### src/rtl/ifetch_ctrl.sv
// ifetch_ctrl: single-outstanding instruction fetch controller.
// Reads the current PC, fetches one 32-bit instruction at a time over the
// instruction bus, and holds it in a one-entry buffer until decode takes it.
// It also drives the PC register's next value and write enable.
// Misaligned PCs never reach the bus. Instead, the buffer is loaded with a
// flagged NOP so that decode can raise the trap.
module ifetch_ctrl #(
    parameter int          XLEN     = 64,
    parameter logic [31:0] NOP_INST = 32'h0000_0013
) (
    input  logic            clk,
    input  logic            rst,
    input  logic [XLEN-1:0] pc_cur,
    output logic [XLEN-1:0] pc_next,
    output logic            pc_we,
    input  logic            redirect_valid,
    input  logic [XLEN-1:0] redirect_target,
    output logic            ibus_req_valid,
    output logic [XLEN-1:0] ibus_req_addr,
    input  logic            ibus_req_ready,
    input  logic            ibus_resp_valid,
    input  logic [31:0]     ibus_resp_data,
    output logic            inst_valid,
    output logic [31:0]     inst,
    output logic [XLEN-1:0] inst_pc,
    output logic            inst_misaligned,
    input  logic            inst_ready
);

    typedef enum logic [1:0] {
        S_REQ,
        S_WAIT,
        S_HOLD
    } state_t;

    state_t          state_q;
    logic            drop_q;
    logic            inst_valid_q;
    logic [31:0]     inst_q;
    logic [XLEN-1:0] inst_pc_q;
    logic            inst_misaligned_q;

    logic            pc_misaligned;

    assign pc_misaligned = (pc_cur[1:0] != 2'b00);

    assign inst_valid      = inst_valid_q;
    assign inst            = inst_q;
    assign inst_pc         = inst_pc_q;
    assign inst_misaligned = inst_misaligned_q;

    // Bus request and PC update decode. A redirect always wins. Everything is forced low while in reset.
    always_comb begin
        ibus_req_valid = 1'b0;
        ibus_req_addr  = '0;
        pc_we          = 1'b0;
        pc_next        = '0;
        if (!rst) begin
            ibus_req_addr  = pc_cur;
            ibus_req_valid = (state_q == S_REQ) && !redirect_valid && !pc_misaligned;
            if (redirect_valid) begin
                pc_we   = 1'b1;
                pc_next = redirect_target;
            end else if ((state_q == S_WAIT) && ibus_resp_valid && !drop_q) begin
                pc_we   = 1'b1;
                pc_next = pc_cur + XLEN'(4);
            end
        end
    end

    // Fetch FSM and output buffer. A redirect taken while a request is still in flight sets drop, which squashes the stale response when it arrives.
    always_ff @(posedge clk or posedge rst) begin
        if (rst) begin
            state_q           <= S_REQ;
            drop_q            <= 1'b0;
            inst_valid_q      <= 1'b0;
            inst_q            <= '0;
            inst_pc_q         <= '0;
            inst_misaligned_q <= 1'b0;
        end else if (redirect_valid) begin
            inst_valid_q <= 1'b0;
            unique case (state_q)
                S_REQ:  state_q <= S_REQ;
                S_HOLD: state_q <= S_REQ;
                S_WAIT: begin
                    if (ibus_resp_valid) begin
                        state_q <= S_REQ;
                        drop_q  <= 1'b0;
                    end else begin
                        drop_q  <= 1'b1;
                    end
                end
                default: state_q <= S_REQ;
            endcase
        end else begin
            unique case (state_q)
                S_REQ: begin
                    if (pc_misaligned) begin
                        inst_q            <= NOP_INST;
                        inst_pc_q         <= pc_cur;
                        inst_misaligned_q <= 1'b1;
                        inst_valid_q      <= 1'b1;
                        state_q           <= S_HOLD;
                    end else if (ibus_req_ready) begin
                        state_q <= S_WAIT;
                    end
                end
                S_WAIT: begin
                    if (ibus_resp_valid) begin
                        if (drop_q) begin
                            drop_q  <= 1'b0;
                            state_q <= S_REQ;
                        end else begin
                            inst_q            <= ibus_resp_data;
                            inst_pc_q         <= pc_cur;
                            inst_misaligned_q <= 1'b0;
                            inst_valid_q      <= 1'b1;
                            state_q           <= S_HOLD;
                        end
                    end
                end
                S_HOLD: begin
                    if (inst_ready && inst_valid_q) begin
                        inst_valid_q <= 1'b0;
                        state_q      <= S_REQ;
                    end
                end
                default: state_q <= S_REQ;
            endcase
        end
    end

endmodule
### config.mk
export PLATFORM = asap7
export DESIGN_NAME = ifetch_ctrl
export DESIGN_NICKNAME = d
export VERILOG_FILES = /design/src/rtl/ifetch_ctrl.sv
export SDC_FILE = /design/constraint.sdc
export NUM_CORES = 1
export LEC_CHECK = 0
export BUFFER_PORTS_ARGS = -buffer_cell BUFx2_ASAP7_75t_R
export CAP_MARGIN = 20
export CORE_AREA = 1 1 20.7 20.9
export CORNER = BC
export DETAILED_ROUTE_END_ITERATION = 10
export DIE_AREA = 0 0 21.7 21.9
export PLACE_DENSITY = 0.58
export SYNTH_ARGS = -nofsm -noshare
export SYNTH_HDL_FRONTEND = slang
export SYNTH_SLANG_ARGS = --single-unit
export TNS_END_PERCENT = 30
### constraint.sdc
# times in ps, capacitances in fF
create_clock -name clk -period 650 [get_ports clk]
set_clock_uncertainty 20 [all_clocks]
set_input_delay 32.5 -clock clk [delete_from_list [all_inputs] [get_ports clk]]
set_output_delay 32.5 -clock clk [all_outputs]
set_load 1 [all_outputs]
### Yosys cells after proc, flatten, opt, wreduce, memory -nomap -nowiden

Cells that the tools add are included.

* bits in registers: 101
* bits of input ports: 166

* reduce and logical (&&, ||, !) cells: 17
* bitwise operators: 1
* $add $sub $neg: 1
* multiplexer cells: 39
* equality and inequality tests: 10

Operator list (number)
* two-way mux 64 bit: 7
* one-hot mux 64 bit (2 select lines): 1
* two-way mux 32 bit: 3
* adder 64 x 3 -> 64 bit (second input constant): 1
* one-hot mux 32 bit (2 select lines): 1
* two-way mux 1 bit: 16
* two-way mux 2 bit: 8
* != test 3 bit (second input constant): 4
* AND reduction 5 bit: 2
* != test 2 bit (second input constant): 3
* one-hot mux 2 bit (3 select lines): 1
* nonzero test 2 bit: 3
* logical AND 1 bit: 5
* != test 4 bit (second input constant): 1
* nonzero test 4 bit: 1
* logical NOT 1 bit: 3
* one-hot mux 1 bit (3 select lines): 1
* AND reduction 3 bit: 1
* == test 2 x 1 -> 1 bit (second input constant): 1
* == test 2 bit (second input constant): 1
* logical NOT 2 bit: 1
* one-hot mux 1 bit (2 select lines): 1
* AND reduction 2 bit: 1
* NOT 1 bit: 1

### Logic depth before layout (Yosys ltp)

Gate-level depths: netlist of the first run.

* depth after elaboration: 6
* mapped depth: 8
* depth with buffers taken out: 6

### Worst setup path after synthesis of the first run

OpenSTA, ideal clock, no wires.

* kind: input to output
* start: in rst
* end: out ibus_req_addr[0]
* stages on the path: 4
* data arrival time: 216.2 ps
* slack: 381.2 ps
* path through: INVx1 > BUFx6f > BUFx2 > AND2x2

* cells in the longest elaborated chain, start to end: 1

RTL lines
* start: declaration: line 12 `input logic rst,`
* two-way mux 64 bit: line 58 `if (!rst) begin`
* end: declaration: line 19 `output logic [XLEN-1:0] ibus_req_addr,`

Every way passes these cells.

### Final worst setup path of the first run

* start: reg state_q[0]
* end: out pc_next[21]

* cells in the longest elaborated chain, start to end: 6

RTL lines
* start: declaration: line 36 `state_t state_q;`
* start signal: assignment: line 74 `state_q <= S_REQ;`
* start signal: assignment: line 83 `S_REQ: state_q <= S_REQ;`
* start signal: assignment: line 84 `S_HOLD: state_q <= S_REQ;`
* == test 2 x 1 -> 1 bit: line 64 `end else if ((state_q == S_WAIT) && ibus_resp_valid && !drop_q) begin`
* logical AND 1 bit (2 in series): line 64
* two-way mux 64 bit: line 64
* two-way mux 64 bit: line 61 `if (redirect_valid) begin`
* two-way mux 64 bit: line 58
* end: declaration: line 14 `output logic [XLEN-1:0] pc_next,`

Every way passes these cells.

==> impl_metrics.toml, run 1 <==
[run_status]
outcome = "finished, final reports clean"

[die]
num_rows = 73
die_x_um = 21.7
initial_core_util = 0.267
io_pins = 394
core_area_um2 = 387
die_area_um2 = 475
die_h_um = 21.9

[synth]
postSynthCellCount = 776
synth_area_leaders = "DFFASRHQNx1 37%, NAND2x1 7.1%, AO32x1 6.9%"
yosysWarnings = 1
yosysMostFrequentCell = "INVx1"
syn_area_um2 = 104
synth_common_cells = "112 x INVx1, 101 x DFFASRHQNx1, 84 x NAND2x1"
synth_seq_cells = 101
syn_area_per_cell_um2 = 0.133
synth_top_area_cell = "DFFASRHQNx1"
ys_types = 35
synth-main-ff-cell = "DFFASRHQNx1"
ys_async_sr_fraction = 1.00
netlist.area_leader.share = 0.370
ys_seq_area_frac = 0.370

[sta]
rsz0062_at_grt = "false"
tightestPinTransition_ps = 242
fin_crit_sh = 0.656
layout_setup_ws_ps = 223
post-route-min-period_ps = 427
fmax_ghz = 2.34
drv_slew = 0
setup_viol = 0
setup-tns-final_ps = 0
finalHoldViolations = 0
relSlewSlack = 0.243

[detailed_routing]
vias_per_cell = 6.59
drtPass1Iterations = 4
post-route-drc-count = 0
dr_total_vias = 10771
drt_iter0_drc = 209
ant_nets = 0
wl_mm = 3.87
post_drt_wl_per_cell_um = 2.37

[global_routing]
grt_util_m2 = 0.210
use_m3 = 0.187
use_m4 = 0.0396
grt.overflow.total = 0
top_usage_layer = "M2"
track_usage = 0.0959
grt_max_degree = 94
grt_pass1_vias = 10185
grt_pass1_wl_mm = 5.74

[place]
dp_hpwl_mm = 2.80
place_congestion = 0.571
numPortBuffers = 393
place_ws_ps = 301
dp_cells = 1363

[clocking]
numCtsBuffers = 9
clock_sinks = 101
htreeDepth = 3
clockRootBuffer = "BUFx4"
insertion_delay_ps = 53
clk_path_buf_depth = 2
clk_pin_slew_ps = 25
cts_setup_buffers = 0
cts-resized-gates = 0
cts_tree = "built"

[setup_path]
cp_max_fo = 43
crit_start = "state_q[0]"
critical_path_class = "reg -> out"
worst_ep_arrival_time_ps = 374
rrSetupSlack_ps = 301
critical_path_required_ps = 598
cp-endpoint = "pc_next[21]"
cp-end-kind = "output port"
startpoint_type = "register"
reg2reg_to = "inst_pc[52]"
r2r_cells = 7
reg2reg_from = "state_q[0]"

[pwr]
p_per_area_nw_per_um2 = 4940
peakVddDrop_v = 0.00163
power.total_mw = 0.781
p_leak_nw = 89.0

[min_path]
hold_path_class = "in -> reg"

[final_layout]
drive_gt1_frac = 0.591
post-route-util = 0.408
fin_cells = 1635
nets = 1650
antenna_cells = 0
fillers = 1971
area_delta_synth_final_pct = 52.6

[job]
maxCapViolCount = 0
==> power breakdown <==
part           internal, mW  leakage [nW]  switching, mW
clock network        0.0518          1.41         0.0925
logic                 0.194          75.8          0.149
registers             0.258          11.7         0.0355
==> through the flow <==
stage                     instance area, um2  hold WS (ps)
after floorplan                          108          14.4
after global placement                   137          18.1
final                                    158          3.01
after detailed placement                 137          18.4
after CTS                                158        0.0923
after global routing                     158         0.133
==> worst max-delay path: stages, from the launching register on <==
cell and delay [ps]:
DFFASRHQNx1 56, INVx1 18, NAND2x1 16, OR4x1 37
NOR2x1 74, BUFx3 43, AO32x1 26, BUFx2 14
==> flip-flops by register name (all words and copies together), names as in the netlist <==
register and flops:
inst 32, inst_pc 64, inst_valid 1, state_q 2, drop_q 1, inst_misaligned 1
==> worst min-delay path by stage <==
stage                       from     endpoint  slack (ps)  cells past startpoint
2_1_floorplan  ibus_resp_data[0]      inst[0]          14                      2
3_3_place_gp             inst[0]      inst[0]          18                      1
3_5_place_dp             inst[0]      inst[0]          18                      1
4_1_cts               pc_cur[41]  inst_pc[41]        0.09                      4
5_1_grt               pc_cur[62]  inst_pc[62]         0.1                      4
6_report              pc_cur[13]  inst_pc[13]           3                      4
==> layer usage <==
layer,vias to the layer above,routed length [um]
M7,-,0
M6,0,0
M5,0,214
M4,224,425
M3,864,1770
M2,5695,1460
M1,3988,-
==> layout by cell type (no fill, tap or decap), types with 3 or more instances in the layout <==
master | netlist | layout
AND4x1 | 37 | 37
BUFx2 | 51 | 649
AND2x2 | 75 | 75
AND4x2 | 5 | 5
BUFx6f | 4 | 4
INVx1 | 112 | 111
OR3x1 | 3 | 3
AO22x1 | 29 | 29
AND3x1 | 31 | 31
OR2x2 | 4 | 4
OA21x2 | 65 | 65
OAI21x1 | 3 | 3
TIEHIx1 | 1 | 101
AO32x2 | 3 | 3
XOR2x2 | 28 | 28
XNOR2x2 | 19 | 19
AO21x1 | 6 | 6
AOI22x1 | 3 | 3
BUFx4 | 0 | 9
DFFASRHQNx1 | 101 | 101
NAND2x1 | 84 | 84
AO32x1 | 61 | 61
AND5x2 | 5 | 5
XOR2x1 | 12 | 12
AND5x1 | 19 | 19
==> repair_timing <==
item,in CTS,in global routing
hold endpoints to repair,108,1
hold buffers,255,1
setup endpoints to repair,0,0
==> cell families after synthesis <==
family	after synthesis	synth area share
AOI/OAI and AO/OA	172	0.189
other	1	0.000422
and+or+nand+nor	272	0.255
DFF	101	0.370
buffers and inverters	171	0.0934
xor gates and xnor gates	59	0.0931
==> area by class of cell <==
type	count	area [um2]	area share
clock inverters	6	1.05	0.00664
multi-input cells	503	55.5	0.352
flip-flops and latches	101	38.3	0.242
repair buffers	656	48.4	0.306
tie cells	101	4.42	0.0280
clock buffers	10	1.15	0.00729
well taps	146	4.26	0.0269
inverters	112	4.93	0.0312
Power figures use the tool's default switching activity.
==> inputs of run 2 (changes only) <==
--- a/config.mk
+++ b/config.mk
@@ -11,7 +11,7 @@
 export CORNER = BC
 export DETAILED_ROUTE_END_ITERATION = 10
 export DIE_AREA = 0 0 21.7 21.9
-export PLACE_DENSITY = 0.58
+export PLACE_DENSITY = 0.6
 export SYNTH_ARGS = -nofsm -noshare
 export SYNTH_HDL_FRONTEND = slang
 export SYNTH_SLANG_ARGS = --single-unit
==> constraint.sdc (replaced) <==
# times in ps, capacitances in fF
create_clock -name clk -period 350 [get_ports clk]
set_clock_uncertainty 20 [all_clocks]
set_input_delay 17.5 -clock clk [delete_from_list [all_inputs] [get_ports clk]]
set_output_delay 17.5 -clock clk [all_outputs]
set_load 1 [all_outputs]
==> impl_metrics.toml, run 2 (synthesis gave the netlist of run 1 again) <==
[final_layout]
drive_gt1_frac = 0.628
design_area_um2 = 169
nets = 1797
mostFrequentLayoutCell = "BUFx2"
area_delta_synth_final_pct = 63.5
final_cell_mix = "787 x BUFx2, 111 x INVx1, 101 x DFFASRHQNx1, 101 x TIEHIx1, 84 x NAND2x1"
antenna_cells = 0
largest_reg_flops = 64

[pwr]
power.total_mw = 1.54
p_per_area_nw_per_um2 = 9110
combPwrFrac = 0.471
p_int_mw = 0.988
seqPwrFrac = 0.354
p_sw_frac = 0.359
p_clk_frac = 0.175
p_leak_nw = 96.2
peakVddDrop_v = 0.00238
switchingPower_mw = 0.554

[setup_path]
cp-end-kind = "output port"
worst_ep_arrival_time_ps = 288
slowest_stage = "DFFASRHQNx1"
startpoint_type = "register"
cp_max_fo = 25
cp_num_buf_inv = 3
critPathTopFamily = "simple AND/OR/NAND/NOR gates"
max_stage_delay_ps = 56
critical_path_class = "reg -> out"
r2r_cells = 7
path_cells = "INVx1, NAND2x1, OR4x1, NOR2x2, BUFx3, AO32x2, BUFx2"
critical_path_required_ps = 313
rrSetupSlack_ps = 50
reg2reg_from = "state_q[0]"
reg2reg_to = "inst_pc[57]"

[job]
maxCapViolCount = 0

[detailed_routing]
vias_per_cell = 6.52
drtPass1Iterations = 4
drt_iter0_drc = 239
wl_m3_mm = 1.94
post_drt_wl_per_cell_um = 2.32
m4_length_um = 508
wl_m2_mm = 1.50
ant_nets = 0
post-route-drc-count = 0
dr_total_vias = 11625
wl_mm = 4.14

[clocking]
clock_sinks = 101
clk_pin_slew_ps = 30
cts_tree = "built"
numCtsBuffers = 9
insertion_delay_ps = 54
clockRootBuffer = "BUFx4"
clk_path_buf_depth = 2
htreeDepth = 3

[sta]
setup_viol = 0
drv_slew = 0
post-route-min-period_ps = 326
setup-tns-final_ps = 0
finalHoldViolations = 0
tightestPinTransition_ps = 187
rsz0062_at_grt = "false"
layout_setup_ws_ps = 24.2
relSlewSlack = 0.417
fmax_ghz = 3.07
fin_crit_sh = 0.931

[die]
num_rows = 73
die_area_um2 = 475
die_x_um = 21.7
io_pins = 394
initial_core_util = 0.267
core_area_um2 = 387
die_h_um = 21.9

[global_routing]
grt_pass1_vias = 10444
grt.overflow.total = 0
track_usage = 0.0969
grt_pass1_wl_mm = 5.83
grt_max_degree = 69

[place]
placed_area_um2 = 138
numPortBuffers = 393
place_congestion = 0.574
dp_hpwl_mm = 2.86
place_ws_ps = 66.7

[min_path]
min_to = "inst_pc[26]"
hold_depth = 5
hold_path_class = "in -> reg"
hold_start = "pc_cur[26]"

[run_status]
outcome = "finished, final reports clean"
-- run 2: area by class of cell --
type                       count  area (um2)
clock inverter                 7        1.78
tie                          101        4.42
clock buffer                   9       0.919
tap                          146        4.26
multi-input combinational    503        55.6
timing repair buffer         803        59.1
inverter                     112        4.93
sequential                   101        38.3
fill                        1932         218
-- run 2: tightest hold or removal path, cell delays in order --
cell,delay [ps]
BUFx2,11
BUFx2,18
BUFx2,16
OA21x2,15
BUFx2,12
-- run 2: power groups by stage --
stage | Sequential, mW | Combinational (mW) | Clock (mW)
5_1_grt | 0.551 | 0.760 | 0.288
3_5_place_dp | 0.556 | 0.560 | 0
2_1_floorplan | 0.551 | 0.339 | 0
6_report | 0.546 | 0.726 | 0.270
4_1_cts | 0.546 | 0.684 | 0.275
3_3_place_gp | 0.556 | 0.559 | 0
-- run 2: how the worst max path moves through the flow --
stage                     startpoint     endpoint  slack, ps  cells past startpoint
final                     state_q[0]  pc_next[41]         24                      7
after global routing      state_q[0]  pc_next[41]          9                      7
after CTS                 state_q[0]  pc_next[41]         12                      7
after detailed placement   pc_cur[2]  pc_next[41]         67                      8
after global placement     pc_cur[2]  pc_next[41]         67                      8
after floorplan           state_q[0]  inst_pc[39]        108                      7
-- run 2: per-layer routing --
layer | share of wire | global-route usage
M2 | 0.36 | 0.214
M3 | 0.47 | 0.189
M4 | 0.12 | 0.0448
M5 | 0.045 | 0.0268
M6 | 0 | 0
M7 | 0 | 0
-- run 2: what timing repair did --
item / CTS / global route
setup buffers: 0 / 0
resized for setup: 0 / 1
setup endpoints to repair: 0 / 2
hold buffers: 279 / 115
endpoints found under the hold margin: 115 / 72
-- run 2: per-stage QoR --
stage | hold WS [ps] | utilization | cells
finish | 2.13 | 0.437 | 1782
global route | -0.275 | 0.437 | 1782
CTS | -33.5 | 0.415 | 1667
detailed placement | 11.2 | 0.356 | 1372
global placement | 11.0 | 0.356 | 1372
floorplan | -0.647 | - | 876
==> inputs of run 3 (changes only) <==
--- a/config.mk
+++ b/config.mk
@@ -11,7 +11,7 @@
 export CORNER = BC
 export DETAILED_ROUTE_END_ITERATION = 10
 export DIE_AREA = 0 0 21.7 21.9
-export PLACE_DENSITY = 0.6
+export PLACE_DENSITY = 0.58
 export SYNTH_ARGS = -nofsm -noshare
 export SYNTH_HDL_FRONTEND = slang
 export SYNTH_SLANG_ARGS = --single-unit
==> constraint.sdc (replaced) <==
# times in ps, capacitances in fF
create_clock -name clk -period 375 [get_ports clk]
set_clock_uncertainty 20 [all_clocks]
set_input_delay 18.75 -clock clk [delete_from_list [all_inputs] [get_ports clk]]
set_output_delay 18.75 -clock clk [all_outputs]
set_load 1 [all_outputs]
==> impl_metrics.toml, run 3 (synthesis gave the netlist of run 1 again) <==
[detailed_routing]
drt_iter0_drc = 320
post_drt_wl_per_cell_um = 2.35
ant_nets = 0
drtPass1Iterations = 4
wl_mm = 4.23
vias_per_cell = 6.54
post-route-drc-count = 0
dr_total_vias = 11759

[pwr]
p_per_area_nw_per_um2 = 8490
p_leak_nw = 97.1
peakVddDrop_v = 0.00291

[die]
die_h_um = 21.9
num_rows = 73
core_area_um2 = 387
io_pins = 394
die_x_um = 21.7
die_area_um2 = 475
initial_core_util = 0.267

[sta]
setup-tns-final_ps = 0
relSlewSlack = 0.462
drv_slew = 0
finalHoldViolations = 0
rsz0062_at_grt = "false"
layout_setup_ws_ps = 14.0
fmax_ghz = 2.77
setup_viol = 0
tightestPinTransition_ps = 172
post-route-min-period_ps = 361
fin_crit_sh = 0.963

[clocking]
htreeDepth = 3
cts_hold_buf = 281
cts_tree = "built"
cts_setup_buffers = 0
clockRootBuffer = "BUFx4"
clk_path_buf_depth = 2
cts-resized-gates = 0
clock_sinks = 101
numCtsBuffers = 9
insertion_delay_ps = 54
clk_pin_slew_ps = 27

[setup_path]
startpoint_type = "register"
cp-endpoint = "pc_next[41]"
slowest_stage = "DFFASRHQNx1"
reg2reg_to = "inst_pc[55]"
rrSetupSlack_ps = 76
max_stage_delay_ps = 56
cp.depth = 7
path_cells = "INVx1, NAND2x1, OR4x1, NOR2x1, BUFx6f, AO32x2, BUFx2"
cp_max_fo = 28
reg2reg_from = "state_q[0]"
critical_path_required_ps = 336
cp-end-kind = "output port"
r2r_cells = 7
critPathTopFamily = "simple AND/OR/NAND/NOR gates"
worst_ep_arrival_time_ps = 322
critical_path_class = "reg -> out"
cp_num_buf_inv = 3
crit_start = "state_q[0]"

[run_status]
outcome = "finished, final reports clean"

[place]
dp_hpwl_mm = 2.91
place_congestion = 0.581
place_ws_ps = 85.5
numPortBuffers = 393
dp_cells = 1375

[final_layout]
antenna_cells = 0
register_area_um2 = 38.3
fin_cells = 1797
final_cell_mix = "799 x BUFx2, 111 x INVx1, 101 x DFFASRHQNx1, 101 x TIEHIx1, 84 x NAND2x1"
multi_input_area_um2 = 55.5
mostFrequentLayoutCell = "BUFx2"
drive_gt1_frac = 0.631
largest_reg_flops = 64
fillers = 1929
area_delta_synth_final_pct = 64.7
nets = 1812

[global_routing]
grt_pass1_vias = 10388
track_usage = 0.0988
grt.overflow.total = 0
grt_pass1_wl_mm = 5.88
grt_max_degree = 68

[min_path]
hold_path_class = "in -> reg"
hold_start = "redirect_valid"

[job]
maxCapViolCount = 0
run 3: cell type report:
class	instances	area share
tie cells	101	0.0259
clock inverters	7	0.0110
clock buffers	9	0.00539
flip-flops and latches	101	0.225
repair buffers	818	0.353
well taps	146	0.0250
inverters	112	0.0289
multi-input cells	503	0.326
run 3: per-layer routing:
metal  wire length, um  up-vias  track usage
M7                   0        -            0
M1                   -     4317            -
M2                1540     6264        0.217
M6                   0        0            0
M4                 483      230       0.0424
M5                 197        0       0.0334
M3                2000      948        0.192
run 3: worst register-to-register path: stages, from the launching register on:
cell and delay [ps]:
DFFASRHQNx1 56, NAND2x1 21, AND4x1 35, OAI21x1 55, BUFx6f 43, NAND2x1 28
OA21x2 17, BUFx2 13
run 3: power by group:
group | internal [mW] | total [mW] | switching (mW)
Sequential | 0.448 | 0.510 | 0.0619
Clock | 0.0787 | 0.254 | 0.176
Combinational | 0.399 | 0.683 | 0.284
Total | 0.926 | 1.45 | 0.521
run 3: metrics by stage:
step	area (um2)	total power [mW]	util	hold WS [ps]
after CTS	161	1.41	0.417	-35.2
after global routing	170	1.50	0.440	-0.192
final	170	1.45	0.440	3.10
after global placement	138	1.04	0.356	12.4
after detailed placement	138	1.04	0.356	12.8
after floorplan	108	0.830	-	0.603
run 3: how the worst min path moves through the flow:
stage,endpoint,cells past startpoint
2_1_floorplan,inst[0],2
3_3_place_gp,inst[5],2
3_5_place_dp,inst[6],2
4_1_cts,inst_pc[25],2
5_1_grt,inst[30],6
6_report,inst_misaligned,5
